`config.mk`:
```
export PLATFORM = asap7
export DESIGN_NAME = wrr_burst_sched
export DESIGN_NICKNAME = d
export VERILOG_FILES = /design/src/rtl/wrr_burst_sched_pkg.sv /design/src/rtl/wrr_burst_sched_rr_pick.sv /design/src/rtl/wrr_burst_sched.sv
export SDC_FILE = /design/constraint.sdc
export NUM_CORES = 1
export LEC_CHECK = 0
export BUFFER_PORTS_ARGS = -buffer_cell BUFx2_ASAP7_75t_R
export CAP_MARGIN = 20
export CORE_AREA = 1 1 6.5 6.7
export CORNER = TC
export CTS_BUF_LIST = BUFx4_ASAP7_75t_R BUFx8_ASAP7_75t_R BUFx16f_ASAP7_75t_R
export CTS_CLUSTER_SIZE = 24
export DETAILED_ROUTE_END_ITERATION = 6
export DIE_AREA = 0 0 7.5 7.7
export PLACE_DENSITY = 0.74
export SYNTH_ARGS = -nofsm -noshare
export SYNTH_HDL_FRONTEND = slang
export SYNTH_HIERARCHICAL = 1
export SYNTH_MINIMUM_KEEP_SIZE = 0
export SYNTH_SLANG_ARGS = --single-unit
```
`constraint.sdc`:
```
# times in ps, capacitances in fF
create_clock -name clk -period 290 [get_ports clk]
set_input_delay 43.5 -clock clk [delete_from_list [all_inputs] [get_ports clk]]
set_output_delay 43.5 -clock clk [all_outputs]
set_load 10 [all_outputs]
```
`src/rtl/wrr_burst_sched_pkg.sv`:
```
// Shared types and helpers for the weighted round-robin burst scheduler.
// Default geometry comes from NUM_REQS / ARB_QWID macros when the build does not supply them.
`ifndef NUM_REQS
`define NUM_REQS 4
`endif
`ifndef ARB_QWID
`define ARB_QWID 4
`endif

package wrr_pkg;

  typedef enum logic {IDLE, SERVE} wrr_state_t;

  // Upper bounds for the generic weight-slice helper.
  localparam int WMAX = 1024;
  localparam int QMAX = 32;

  function automatic int idx_w(input int n);
    return (n < 2) ? 1 : $clog2(n);
  endfunction

  function automatic logic [QMAX-1:0] weight_at(input logic [WMAX-1:0] w,
                                                input int unsigned i,
                                                input int unsigned qw);
    return QMAX'(w >> (i * qw));
  endfunction

endpackage

```
`src/rtl/wrr_burst_sched_rr_pick.sv`:
```
// Combinational rotating-priority encoder: first set bit of elig at or after ptr,
// wrapping from NUM_REQS-1 back to 0.
module rr_pick
  import wrr_pkg::*;
#(
  parameter int NUM_REQS = 4,
  localparam int IDXW = idx_w(NUM_REQS)
)(
  input  logic [NUM_REQS-1:0] elig,
  input  logic [IDXW-1:0]     ptr,
  output logic                found,
  output logic [IDXW-1:0]     idx
);

  function automatic logic [IDXW-1:0] wrap_add(input logic [IDXW-1:0] p, input int k);
    int s;
    s = int'(p) + k;
    if (s >= NUM_REQS) s = s - NUM_REQS;
    return IDXW'(s);
  endfunction

  // Scan from farthest to nearest so the nearest eligible requester wins.
  always_comb begin
    found = 1'b0;
    idx   = '0;
    for (int k = NUM_REQS - 1; k >= 0; k--) begin
      if (elig[wrap_add(ptr, k)]) begin
        found = 1'b1;
        idx   = wrap_add(ptr, k);
      end
    end
  end

endmodule

```
`src/rtl/wrr_burst_sched.sv`:
```
// Weighted round-robin burst scheduler sharing one pop port among NUM_REQS FIFOs.
// Define WRR_SVA_EN to compile in the concurrent assertions and the formal weight assumption.
module wrr_burst_sched
  import wrr_pkg::*;
#(
  parameter int NUM_REQS = `NUM_REQS,
  parameter int QWID     = `ARB_QWID,
  localparam int IDXW    = idx_w(NUM_REQS)
)(
  input  logic                     clk,
  input  logic                     rst,
  input  logic [NUM_REQS-1:0]      reqs,
  input  logic [NUM_REQS*QWID-1:0] weights,
  input  logic                     out_rdy,
  output logic [NUM_REQS-1:0]      gnt,
  output logic [IDXW-1:0]          owner,
  output logic                     busy
);

  wrr_state_t      state, state_d;
  logic [IDXW-1:0] ptr, ptr_d;
  logic [IDXW-1:0] cur, cur_d;
  logic [QWID-1:0] cnt, cnt_d;

  logic [WMAX-1:0]     weights_ext;
  logic [QWID-1:0]     wt [NUM_REQS];
  logic [NUM_REQS-1:0] elig;
  logic                pick_found;
  logic [IDXW-1:0]     pick_idx;
  logic [NUM_REQS-1:0] gnt_raw;
  logic [IDXW-1:0]     cur_next;

  assign weights_ext = WMAX'(weights);

  always_comb begin
    for (int i = 0; i < NUM_REQS; i++) begin
      wt[i]   = QWID'(weight_at(weights_ext, i, QWID));
      elig[i] = reqs[i] && (wt[i] != '0);
    end
  end

  rr_pick #(.NUM_REQS(NUM_REQS)) u_pick (
    .elig  (elig),
    .ptr   (ptr),
    .found (pick_found),
    .idx   (pick_idx)
  );

  assign cur_next = (cur == IDXW'(NUM_REQS - 1)) ? '0 : cur + 1'b1;

  always_comb begin
    state_d = state;
    ptr_d   = ptr;
    cur_d   = cur;
    cnt_d   = cnt;
    gnt_raw = '0;
    unique case (state)
      IDLE: begin
        if (pick_found) begin
          cur_d   = pick_idx;
          cnt_d   = wt[pick_idx];
          state_d = SERVE;
        end
      end
      SERVE: begin
        // A drained owner gives up the port immediately, without a beat.
        if (!reqs[cur]) begin
          state_d = IDLE;
          ptr_d   = cur_next;
        end else if (out_rdy) begin
          gnt_raw[cur] = 1'b1;
          if (cnt == QWID'(1)) begin
            state_d = IDLE;
            ptr_d   = cur_next;
          end else begin
            cnt_d = cnt - 1'b1;
          end
        end
      end
      default: state_d = IDLE;
    endcase
  end

  always_ff @(posedge clk) begin
    if (rst) begin
      state <= IDLE;
      ptr   <= '0;
      cur   <= '0;
      cnt   <= '0;
    end else begin
      state <= state_d;
      ptr   <= ptr_d;
      cur   <= cur_d;
      cnt   <= cnt_d;
    end
  end

  // Reset masks the combinational outputs in the reset cycle itself.
  assign busy  = (state == SERVE) && !rst;
  assign gnt   = rst ? '0 : gnt_raw;
  assign owner = busy ? cur : '0;

`ifdef WRR_SVA_EN
  logic [QWID-1:0] sva_wt;

  always_ff @(posedge clk) begin
    if (rst) sva_wt <= '0;
    else if (state == IDLE && pick_found) sva_wt <= wt[pick_idx];
  end

  a_onehot: assert property (@(posedge clk) disable iff (rst) $onehot0(gnt));
  a_cnt:    assert property (@(posedge clk) disable iff (rst) busy |-> (cnt != '0));
  a_wt:     assert property (@(posedge clk) disable iff (rst) (gnt != '0) |-> (sva_wt != '0));
  m_wt:     assume property (@(posedge clk) disable iff (rst) $stable(weights));

  for (genvar g = 0; g < NUM_REQS; g++) begin : g_sva
    a_gnt: assert property (@(posedge clk) disable iff (rst)
                            gnt[g] |-> (reqs[g] && out_rdy && busy));
  end
`endif

endmodule

```
==> metrics.yaml, run 1 <==
cells_and_area:
  drive_above_1_share_pct: 59.8
  fin_cells: 204
  final_cell_area_um2: 18.7
  diodes: 0
  fin_nets: 188
  fillers: 189
  area_delta_synth_final_pct: 33.8
synthesis:
  ys_ff_latch: 9
  synth_top_area_share_pct: 18.8
  yosys.area.top_type: "DFFHQNx1"
  synthFlopType: "DFFHQNx1"
  syn_avg_cell_area_um2: 0.117
  async_flop_share_pct: 0
  seq_area_frac_synth_pct: 18.8
  synth_cells: 119
  synth_area_leaders: "DFFHQNx1 (19%), AND2x2 (11%), OA211x2 (5.8%)"
  synth_cell_types: 33
  synth_nets: 142
  yosysWarnings: 33
  syn-cell-area_um2: 14.0
sta:
  slew_headroom_pct: 77.4
  period_needed_ps: 292
  fmax_mhz: 3430
  fin_ws_ps: -1.51
  worst_pin_slew_ps: 72.4
  finalCritPeriodShare_pct: 101
  skew_ps: 1.27
  hold_viol_final: 0
  drv_slew: 0
  setup_viol: 1
  hold_slack_ps: 13.9
  rsz0062_at_grt: "yes"
clocking:
  path_clk_slew_ps: 14
  root_buffer: "BUFx4"
  cts_max_path_buffers: 2
  cts_tree: "built"
  cts_buffers: 3
  cts_sinks: 9
  h-tree-depth: 1
  clk_latency_ps: 47
global_route:
  grt_pass1_vias: 1218
  grt_usage_pct: 7.02
  grt_max_degree: 11
  overflow: 0
  grt_pass1_wl_um: 531
floorplan:
  rows: 20
  die_height_um: 7.70
  dieArea_um2: 57.8
  core_um2: 29.5
  start_util_pct: 47.4
  die_w_um: 7.50
  io_pins: 30
place:
  dp_cells: 199
  portBuffers: 29
  place_congestion: 0.499
  hpwl_um: 267
  placed_area_um2: 18.1
setup_path:
  arrival_ps: 327
  start_kind: "register"
  required_ps: 326
  path_class: "register to register"
  critical_path.max_fanout: 7
  cp-end-kind: "register"
power_and_ir_drop:
  cellPowerDensity_nw_per_um2: 11000
  vdd.ir_drop.worst_uv: 5870
  p_leak_uw: 0.0154
drt:
  drt_iter0_drc: 11
  antenna_left: 0
  dr.pass1.iters: 2
  m2Wirelength_um: 122
  vias_per_cell: 6.02
  wl_um: 314
  wl_m4_um: 33
  num_vias: 1229
  wl_per_cell_um: 1.54
  top_layer: "M5"
  drc: 0
  m3_length_um: 150
flow_run:
  drv_cap: 0
outcome:
  failed_checks: "negative setup slack"
  status: "finished with violations"
min_path:
  hp-class: "input port to register"
[per-stage QoR]
step                setup slack [ps]  util (%)  power, uW  TNS [ps]
floorplan                      -13.1         -        147     -22.3
global placement               -43.2      61.5        166      -130
detailed placement             -45.2      61.5        167      -132
CTS                            -2.86      63.0        204     -2.86
global route                   -8.07      63.5        213     -8.93
finish                         -1.51      63.5        206     -1.51
[critical path, cell delays in order, from the launching register on]
cell	delay (ps)
DFFHQNx1	58
INVx2	22
AO21x1	23
AOI21x1	10
OA22x2	33
AND2x2	25
OA211x2	37
AO221x1	34
AOI21x1	13
OA21x2	23
[power breakdown]
group | total, uW | internal [uW] | leakage, uW | switching, uW
clock | 37.4 | 24.5 | 0.000477 | 12.9
sequential | 57.1 | 48.1 | 0.00204 | 9.01
combinational | 111 | 61.5 | 0.0129 | 50.0
total | 206 | 134 | 0.0154 | 71.8
[placed cells by master, fill, tap and decap left out, types with 2 or more instances in the layout]
cell	instances
DFFHQNx1	9
AND5x1	4
AO21x1	8
OA21x2	4
INVx2	3
AND3x1	3
AOI21x1	3
BUFx2	29
AND4x1	3
NAND2x2	2
NAND2x1	7
INVx1	15
XNOR2x2	3
OR4x1	4
AND2x2	16
AO222x2	2
OA211x2	7
OR3x1	3
AO31x2	2
AO211x2	2
BUFx4	4
BUFx3	15
AND2x4	3
AOI211x1	3
[synth_stat cells, types with 2 or more instances]
cell	instances
XNOR2x2	3
AND4x1	3
AO21x1	8
AOI21x1	3
AOI211x1	3
OA211x2	7
BUFx6f	2
AND2x2	17
OR3x1	3
AND5x1	4
OR4x1	4
OA21x2	4
NAND2x2	2
AO222x2	2
AO31x2	2
DFFHQNx1	9
INVx1	17
AO211x2	2
AND3x1	3
AND2x4	2
NAND2x1	7
[state kept, by name, indices dropped and copies added, names as in the netlist]
register  cells
cnt           4
cur           2
ptr           2
state         1
[path summary, 6_finish.rpt]
kind                             from                   to  slack (ps)  depth (start not counted)
setup / recovery  ptr[1]$_SDFFE_PP0P_  cnt[3]$_SDFFE_PP0P_          -2                          9
hold / removal                    rst  cnt[0]$_SDFFE_PP0P_          14                          2
setup reg to reg  ptr[1]$_SDFFE_PP0P_  cnt[3]$_SDFFE_PP0P_          -2                          9
hold reg to reg   ptr[0]$_SDFFE_PP0P_  ptr[0]$_SDFFE_PP0P_          85                          2
[kinds of logic after synthesis]
kind of cell	count (synthesis)	share of synthesized area, %
simple gates	49	34.7
compound gates	35	33.1
buf+inv	22	8.87
flops	9	18.8
xor+xnor	4	4.59
[per-layer routing]
| metal | track usage [%] | vias up |
|---|---|---|
| M7 | 0 | - |
| M5 | 2.59 | 0 |
| M4 | 3.11 | 5 |
| M1 | - | 523 |
| M2 | 14.8 | 654 |
| M3 | 13.8 | 47 |
| M6 | 0 | 0 |
[area by class of cell]
class	count	area, um^2	area share (%)
Timing Repair Buffer	44	3.43	18.3
Inverter	19	0.904	4.84
Multi-Input combinational cell	88	10.2	54.4
Sequential cell	9	2.62	14.0
Clock buffer	4	0.408	2.18
Tap cell	40	1.17	6.24
[what timing repair did]
action                                  in CTS  in global routing
hold buffers                                 0                  0
endpoints found under the setup margin       2                  2
resized for setup                            1                  1
pin swaps                                    1                  0
setup buffers                                0                  1
Note: power is estimated with default switching activity, not from simulation.
==> run 2, diff against run 1 <==
--- a/config.mk
+++ b/config.mk
@@ -13,9 +13,7 @@
 export CTS_CLUSTER_SIZE = 24
 export DETAILED_ROUTE_END_ITERATION = 6
 export DIE_AREA = 0 0 7.5 7.7
-export PLACE_DENSITY = 0.74
+export PLACE_DENSITY = 0.73
 export SYNTH_ARGS = -nofsm -noshare
 export SYNTH_HDL_FRONTEND = slang
-export SYNTH_HIERARCHICAL = 1
-export SYNTH_MINIMUM_KEEP_SIZE = 0
 export SYNTH_SLANG_ARGS = --single-unit
==> metrics.yaml, run 2 <==
outcome:
  status: "finished with violations"
  failed_checks: "negative setup slack"
drt:
  wl_um: 334  # +6.4%
  drt_iter0_drc: 1  # -10
  wl_m4_um: 20  # -39%
  num_vias: 1352  # +10%
  antenna_left: 0  # unchanged
  m3_length_um: 178  # +19%
  wl_per_cell_um: 1.52  # -1.4%
  dr.pass1.iters: 3  # +1
  vias_per_cell: 6.15  # +2.0%
  drc: 0  # unchanged
  m2Wirelength_um: 111  # -9.0%
cells_and_area:
  top_regs: "cnt (4), cur (2), ptr (2)"
  layout_commonest_cell: "BUFx3"
  fin_nets: 204  # +8.5%
  multi_input_area_um2: 10.1  # -1.0%
  drive_above_1_share_pct: 57.2  # -2.5 points
  area_delta_synth_final_pct: 53.1
  fillers: 184  # -2.6%
  seqCellArea_um2: 2.64  # +0.56%
  regMostFlops: "cnt"
  largest_reg_flops: 4  # unchanged
  diodes: 0  # unchanged
  final_cell_mix: "BUFx3 (34), BUFx2 (25), NAND2x1 (14), INVx1 (11), AOI21x1 (10)"
clocking:
  cts_hold_buf: 0  # unchanged
  h-tree-depth: 1  # unchanged
  cts_max_path_buffers: 2  # unchanged
  path_clk_slew_ps: 15  # about the same
  cts_buffers: 3  # unchanged
  clk_latency_ps: 47  # about the same
  cts_sinks: 9  # unchanged
  root_buffer: "BUFx4"
  cts_tree: "built"
power_and_ir_drop:
  p_leak_uw: 0.0195  # +27%
  cellPowerDensity_nw_per_um2: 9550  # -13%
  power_uw: 197  # -4.2%
  vdd.ir_drop.worst_uv: 5320  # -9.3%
setup_path:
  arrival_ps: 306  # -21 ps
  required_ps: 247  # -79 ps
  critical_path.max_fanout: 5  # -2
  cp_slowest_cell: "DFFHQNx1"
  start_kind: "register"
  worst_path_most_repeated_cell: "OR3x1"
  path_class: "register to output port"
  critical_path.cell_chain: "NAND2x1 -> OA211x2 -> OR3x1 -> OR3x1 -> OR3x1 -> INVx3 -> BUFx6f"
  slowest_delay_ps: 68  # +10 ps
  cp-end-kind: "output port"
  cp_top_family: "simple AND/OR/NAND/NOR gates"
  cp_num_buf_inv: 2  # +1
synthesis:
  synthXorXnorAreaFrac_pct: 3.56  # -1.0 points
  synthFlopType: "DFFHQNx1"
  synth_nets: 140  # -1.4%
  synthSimpleGateAreaFrac_pct: 31.7  # -2.9 points
  syn-cell-area_um2: 13.5  # -3.3%
  yosysWarnings: 1  # -97%
  synth_cells: 117  # -1.7%
  async_flop_share_pct: 0  # unchanged
  synth-compound-area-share_pct: 36.6  # +3.5 points
  yosys.area.top_type: "DFFHQNx1"
  synth_fa_ha_area_share_pct: 0  # unchanged
  synth_cell_types: 30  # -9.1%
  ys_ff_latch: 9  # unchanged
  synth_comb_area_leader: "compound AO/OA/AOI/OAI gates"
  synth_common_cells: "INVx1 (14), NAND2x1 (14), AOI21x1 (10)"
  seq_area_frac_synth_pct: 19.4  # +0.65 points
  synth_area_leaders: "DFFHQNx1 (19%), NAND2x1 (9.1%), AOI21x1 (8.6%)"
  syn_avg_cell_area_um2: 0.115  # -1.7%
  synth_top_area_share_pct: 19.4  # +0.65 points
global_route:
  grt_pass1_wl_um: 546  # +2.8%
  grt_usage_pct: 7.33  # +0.31 points
  overflow: 0  # unchanged
  grt_max_degree: 14  # +3
  grt_pass1_vias: 1388  # +14%
sta:
  rsz0062_at_grt: "yes"
  fin_ws_ps: -59.4  # -57.8 ps
  setup_viol: 4  # +3
  hold_slack_ps: 22.1  # +8.20 ps
  hold_viol_final: 0  # unchanged
  period_needed_ps: 349  # +57.8 ps
  fmax_mhz: 2860  # -17%
  skew_ps: 1.61  # +0.337 ps
  worst_pin_slew_ps: 65.6  # -6.74 ps
  drv_slew: 0  # unchanged
  finalCritPeriodShare_pct: 120  # +20 points
  slew_headroom_pct: 79.5  # +2.1 points
floorplan:
  die_w_um: 7.50  # unchanged
  dieArea_um2: 57.8  # unchanged
  die_height_um: 7.70  # unchanged
  core_um2: 29.5  # unchanged
  io_pins: 30  # unchanged
  start_util_pct: 45.8  # -1.6 points
  rows: 20  # unchanged
place:
  hpwl_um: 289  # +8.2%
  place_congestion: 0.482  # -3.4%
  portBuffers: 29  # unchanged
flow_run:
  drv_cap: 0  # unchanged
min_path:
  hp-class: "input port to register"
[run 2: changes by cell type in the layout (fill, tap and decap cells not counted), sizes merged, moves of 4 or more]
| cell | delta |
|---|---|
| AOI21 | +7 |
| AND5 | -4 |
| NAND2 | +6 |
| INV | -5 |
| BUF | +19 |
| AND2 | -10 |
[run 2: layer usage]
layer | vias to the layer above | global-route usage [%] | share of wire, %
M7 | - | 0 | 0
M6 | 0 | 0 | 0
M4 | 26 | 3.04 | 6.0
M1 | 556 | - | -
M5 | 0 | 2.89 | 6.6
M3 | 68 | 16.2 | 53
M2 | 702 | 13.4 | 33
[run 2: final cells by class]
class                           count  area share (%)
Tap cell                           40            5.64
Inverter                           14            3.24
Sequential cell                     9            12.8
Clock buffer                        4            1.97
Multi-Input combinational cell     90            48.7
Timing Repair Buffer               63            27.7
[run 2: cell families (layout without fill, tap and decap cells)]
family	after synthesis	after routing
AO/OA/AOI/OAI	40	40
XOR/XNOR	3	3
buffers and inverters	18	81
AND/OR/NAND/NOR	47	47
flip-flops	9	9
[run 2: what timing repair did]
item	in CTS	in global routing
pin swaps	3	1
setup buffers	0	1
gates resized for setup	16	0
endpoints found under the setup margin	4	5
[run 2: worst paths after layout]
path | startpoint | to | slack [ps] | cells after the start
worst min-delay path | rst | cnt[2]$_SDFFE_PP0P_ | 22 | 2
worst max register to register | ptr[1]$_SDFFE_PP0P_ | cnt[0]$_SDFFE_PP0P_ | 9 | 8
worst min register to register | cnt[2]$_SDFFE_PP0P_ | cnt[2]$_SDFFE_PP0P_ | 68 | 1
worst max-delay path | cur[1]$_SDFFE_PP0P_ | gnt[3] | -59 | 7
[run 2: report_power, final]
part / switching, uW / leakage [uW] / internal, uW
Clock: 13.3 / 0.000477 / 24.5
Combinational: 48.3 / 0.0170 / 57.2
Sequential: 7.39 / 0.00209 / 46.7
Total: 68.9 / 0.0195 / 128
[run 2: through the flow]
| stage | util (%) | instance area [um^2] | instances | worst slack, ps | setup TNS [ps] |
|---|---|---|---|---|---|
| floorplan | - | 14.0 | 117 | -4.24 | -12.4 |
| global route | 70.2 | 20.7 | 220 | -64.8 | -256 |
| global placement | 66.3 | 19.5 | 215 | -17.1 | -113 |
| finish | 70.2 | 20.7 | 220 | -59.4 | -231 |
| CTS | 69.9 | 20.6 | 219 | -54.6 | -217 |
| detailed placement | 66.3 | 19.5 | 215 | -24.5 | -157 |
[run 2: worst register-to-register path, stage by stage, from the launching register on]
cell      delay (ps)
DFFHQNx1          65
AND2x2            29
AO221x1           32
AOI221x1          37
BUFx3             31
AND2x2            21
AOI21x1            9
OA222x2           32
AOI21x1           12
==> run 3, diff against run 2 <==
==> constraint.sdc (replaced) <==
# times in ps, capacitances in fF
create_clock -name clk -period 290 [get_ports clk]
set_input_delay 43.5 -clock clk [delete_from_list [all_inputs] [get_ports clk]]
set_output_delay 43.5 -clock clk [all_outputs]
set_load 0.5 [all_outputs]
==> metrics.yaml, run 3 (synthesis results as in run 2) <==
drt:
  wl_um: 310  # -7.2%
  num_vias: 1337  # -1.1%
  wl_per_cell_um: 1.40  # -7.6%
  dr.pass1.iters: 2  # -1
  drc: 0  # unchanged
  antenna_left: 0  # unchanged
  drt_iter0_drc: 11  # +10
  vias_per_cell: 6.05  # -1.6%
cells_and_area:
  diodes: 0  # unchanged
  post-route-util_pct: 67.1  # -3.1 points
  final_cell_mix: "BUFx3 (39), BUFx2 (25), NAND2x1 (14), INVx1 (13), AOI21x1 (10)"
  regMostFlops: "cnt"
  layout_commonest_cell: "BUFx3"
  largest_reg_flops: 4  # unchanged
  drive_above_1_share_pct: 54.1  # -3.1 points
  area_delta_synth_final_pct: 46.4
  fin_cells: 221  # +0.45%
  top_regs: "cnt (4), cur (2), ptr (2)"
  fin_nets: 205  # +0.49%
sta:
  setup_viol: 4  # unchanged
  rsz0062_at_grt: "yes"
  skew_ps: 1.38  # -0.229 ps
  finalCritPeriodShare_pct: 116  # -4.2 points
  drv_slew: 0  # unchanged
  worst_pin_slew_ps: 88.0  # +22.4 ps
  slew_headroom_pct: 72.5  # -7.0 points
  period_needed_ps: 337  # -12.2 ps
  hold_viol_final: 0  # unchanged
  setup_tns_ps: -184  # +47.2 ps
  fmax_mhz: 2970  # +3.6%
  fin_ws_ps: -47.2  # +12.2 ps
power_and_ir_drop:
  power_frac_clock_pct: 19.5  # +0.3 points
  combPwrFrac_pct: 51.8  # -1.6 points
  cellPowerDensity_nw_per_um2: 9730  # +1.9%
  p_switching_uw: 64.2  # -6.9%
  pwr-share-seq_pct: 28.7  # +1.3 points
  power_switching_share_pct: 33.4  # -1.5 points
  p_int_uw: 128  # -0.22%
  vdd.ir_drop.worst_uv: 4280  # -20%
  power_uw: 192  # -2.5%
  p_leak_uw: 0.0172  # -12%
floorplan:
  io_pins: 30  # unchanged
  die_height_um: 7.70  # unchanged
  die_w_um: 7.50  # unchanged
  rows: 20  # unchanged
  start_util_pct: 45.8  # unchanged
  core_um2: 29.5  # unchanged
  dieArea_um2: 57.8  # unchanged
place:
  hpwl_um: 268  # -7.6%
  dp_cells: 212  # -1.4%
  place_congestion: 0.475  # -1.6%
  portBuffers: 29  # unchanged
setup_path:
  arrival_ps: 294  # -12 ps
  cp-end-kind: "output port"
  r2r_slack_ps: 13  # +4 ps
  required_ps: 247  # about the same
  r2r_cells: 8  # unchanged
  path_class: "register to output port"
  start_kind: "register"
  critical_path.max_fanout: 5  # unchanged
clocking:
  path_clk_slew_ps: 14  # about the same
  cts_tree: "built"
  cts_max_path_buffers: 2  # unchanged
  root_buffer: "BUFx4"
  h-tree-depth: 1  # unchanged
  cts_sinks: 9  # unchanged
  cts_buffers: 3  # unchanged
  clk_latency_ps: 47  # about the same
outcome:
  failed_checks: "negative setup slack"
  status: "finished with violations"
global_route:
  grt_usage_pct: 6.71  # -0.62 points
  grt_pass1_wl_um: 508  # -7.0%
  grt_pass1_vias: 1312  # -5.5%
  overflow: 0  # unchanged
  grt_max_degree: 11  # -3
min_path:
  whs_path_depth: 2  # unchanged
  hp-class: "input port to register"
flow_run:
  drv_cap: 0  # unchanged
[run 3: cell count changes in the layout (fill, tap and decap cells not counted), moves of 2 or more]
cell,previous run,this run
AND3x4,3,0
INVx1,11,13
BUFx3,34,39
BUFx12f,3,0
AND3x1,3,6
[run 3: layout make-up]
| cell class | instances | area, um^2 |
|---|---|---|
| Timing Repair Buffer | 64 | 5.23 |
| Tap cell | 40 | 1.17 |
| Inverter | 14 | 0.627 |
| Multi-Input combinational cell | 90 | 9.71 |
| Clock buffer | 4 | 0.408 |
| Fill cell | 160 | 9.68 |
| Sequential cell | 9 | 2.62 |
[run 3: per-layer routing]
layer / track usage (%) / vias up / part of all wire [%] / routed length (um)
M1: - / 558 / - / -
M2: 12.9 / 687 / 35 / 107
M3: 13.9 / 62 / 51 / 158
M4: 2.83 / 30 / 6.1 / 19
M5: 3.11 / 0 / 7.7 / 24
M6: 0 / 0 / 0 / 0
M7: 0 / - / 0 / 0
[run 3: power by group through the flow]
stage               clock [uW]  sequential, uW  combinational [uW]
floorplan                    0            55.0                69.3
global placement             0            56.0                94.2
detailed placement           0            56.4                95.0
CTS                       38.0            55.3                97.0
global route              39.5            55.8                 104
finish                    37.5            55.2                99.7
[run 3: path summary, 6_finish.rpt]
kind | start | to
worst min register to register | cnt[2]$_SDFFE_PP0P_ | cnt[2]$_SDFFE_PP0P_
worst min-delay path | rst | cnt[2]$_SDFFE_PP0P_
worst max register to register | ptr[1]$_SDFFE_PP0P_ | cnt[2]$_SDFFE_PP0P_
worst max-delay path | cur[1]$_SDFFE_PP0P_ | gnt[3]
[run 3: metrics by stage]
stage,worst slack [ps],area (um^2),hold WS (ps)
5_1_grt,-53.2,19.8,22.8
3_5_place_dp,-12.4,18.9,67.0
4_1_cts,-42.8,19.5,22.0
6_report,-47.2,19.8,22.3
2_1_floorplan,6.78,13.5,62.5
3_3_place_gp,-9.27,18.9,65.9
[run 3: critical path, stage by stage (launching register included)]
cell and delay [ps]:
DFFHQNx1 68, NAND2x1 12, OA211x2 40, OR3x1 34, OR3x1 36, OR3x1 30
INVx1 10, BUFx3 16
[run 3: timing repair]
action,in CTS,in global routing
gates resized for setup,4,1
setup endpoints to repair,4,5
pin swaps,2,9
setup buffers,2,3
hold buffers,0,0
endpoints found under the hold margin,0,0
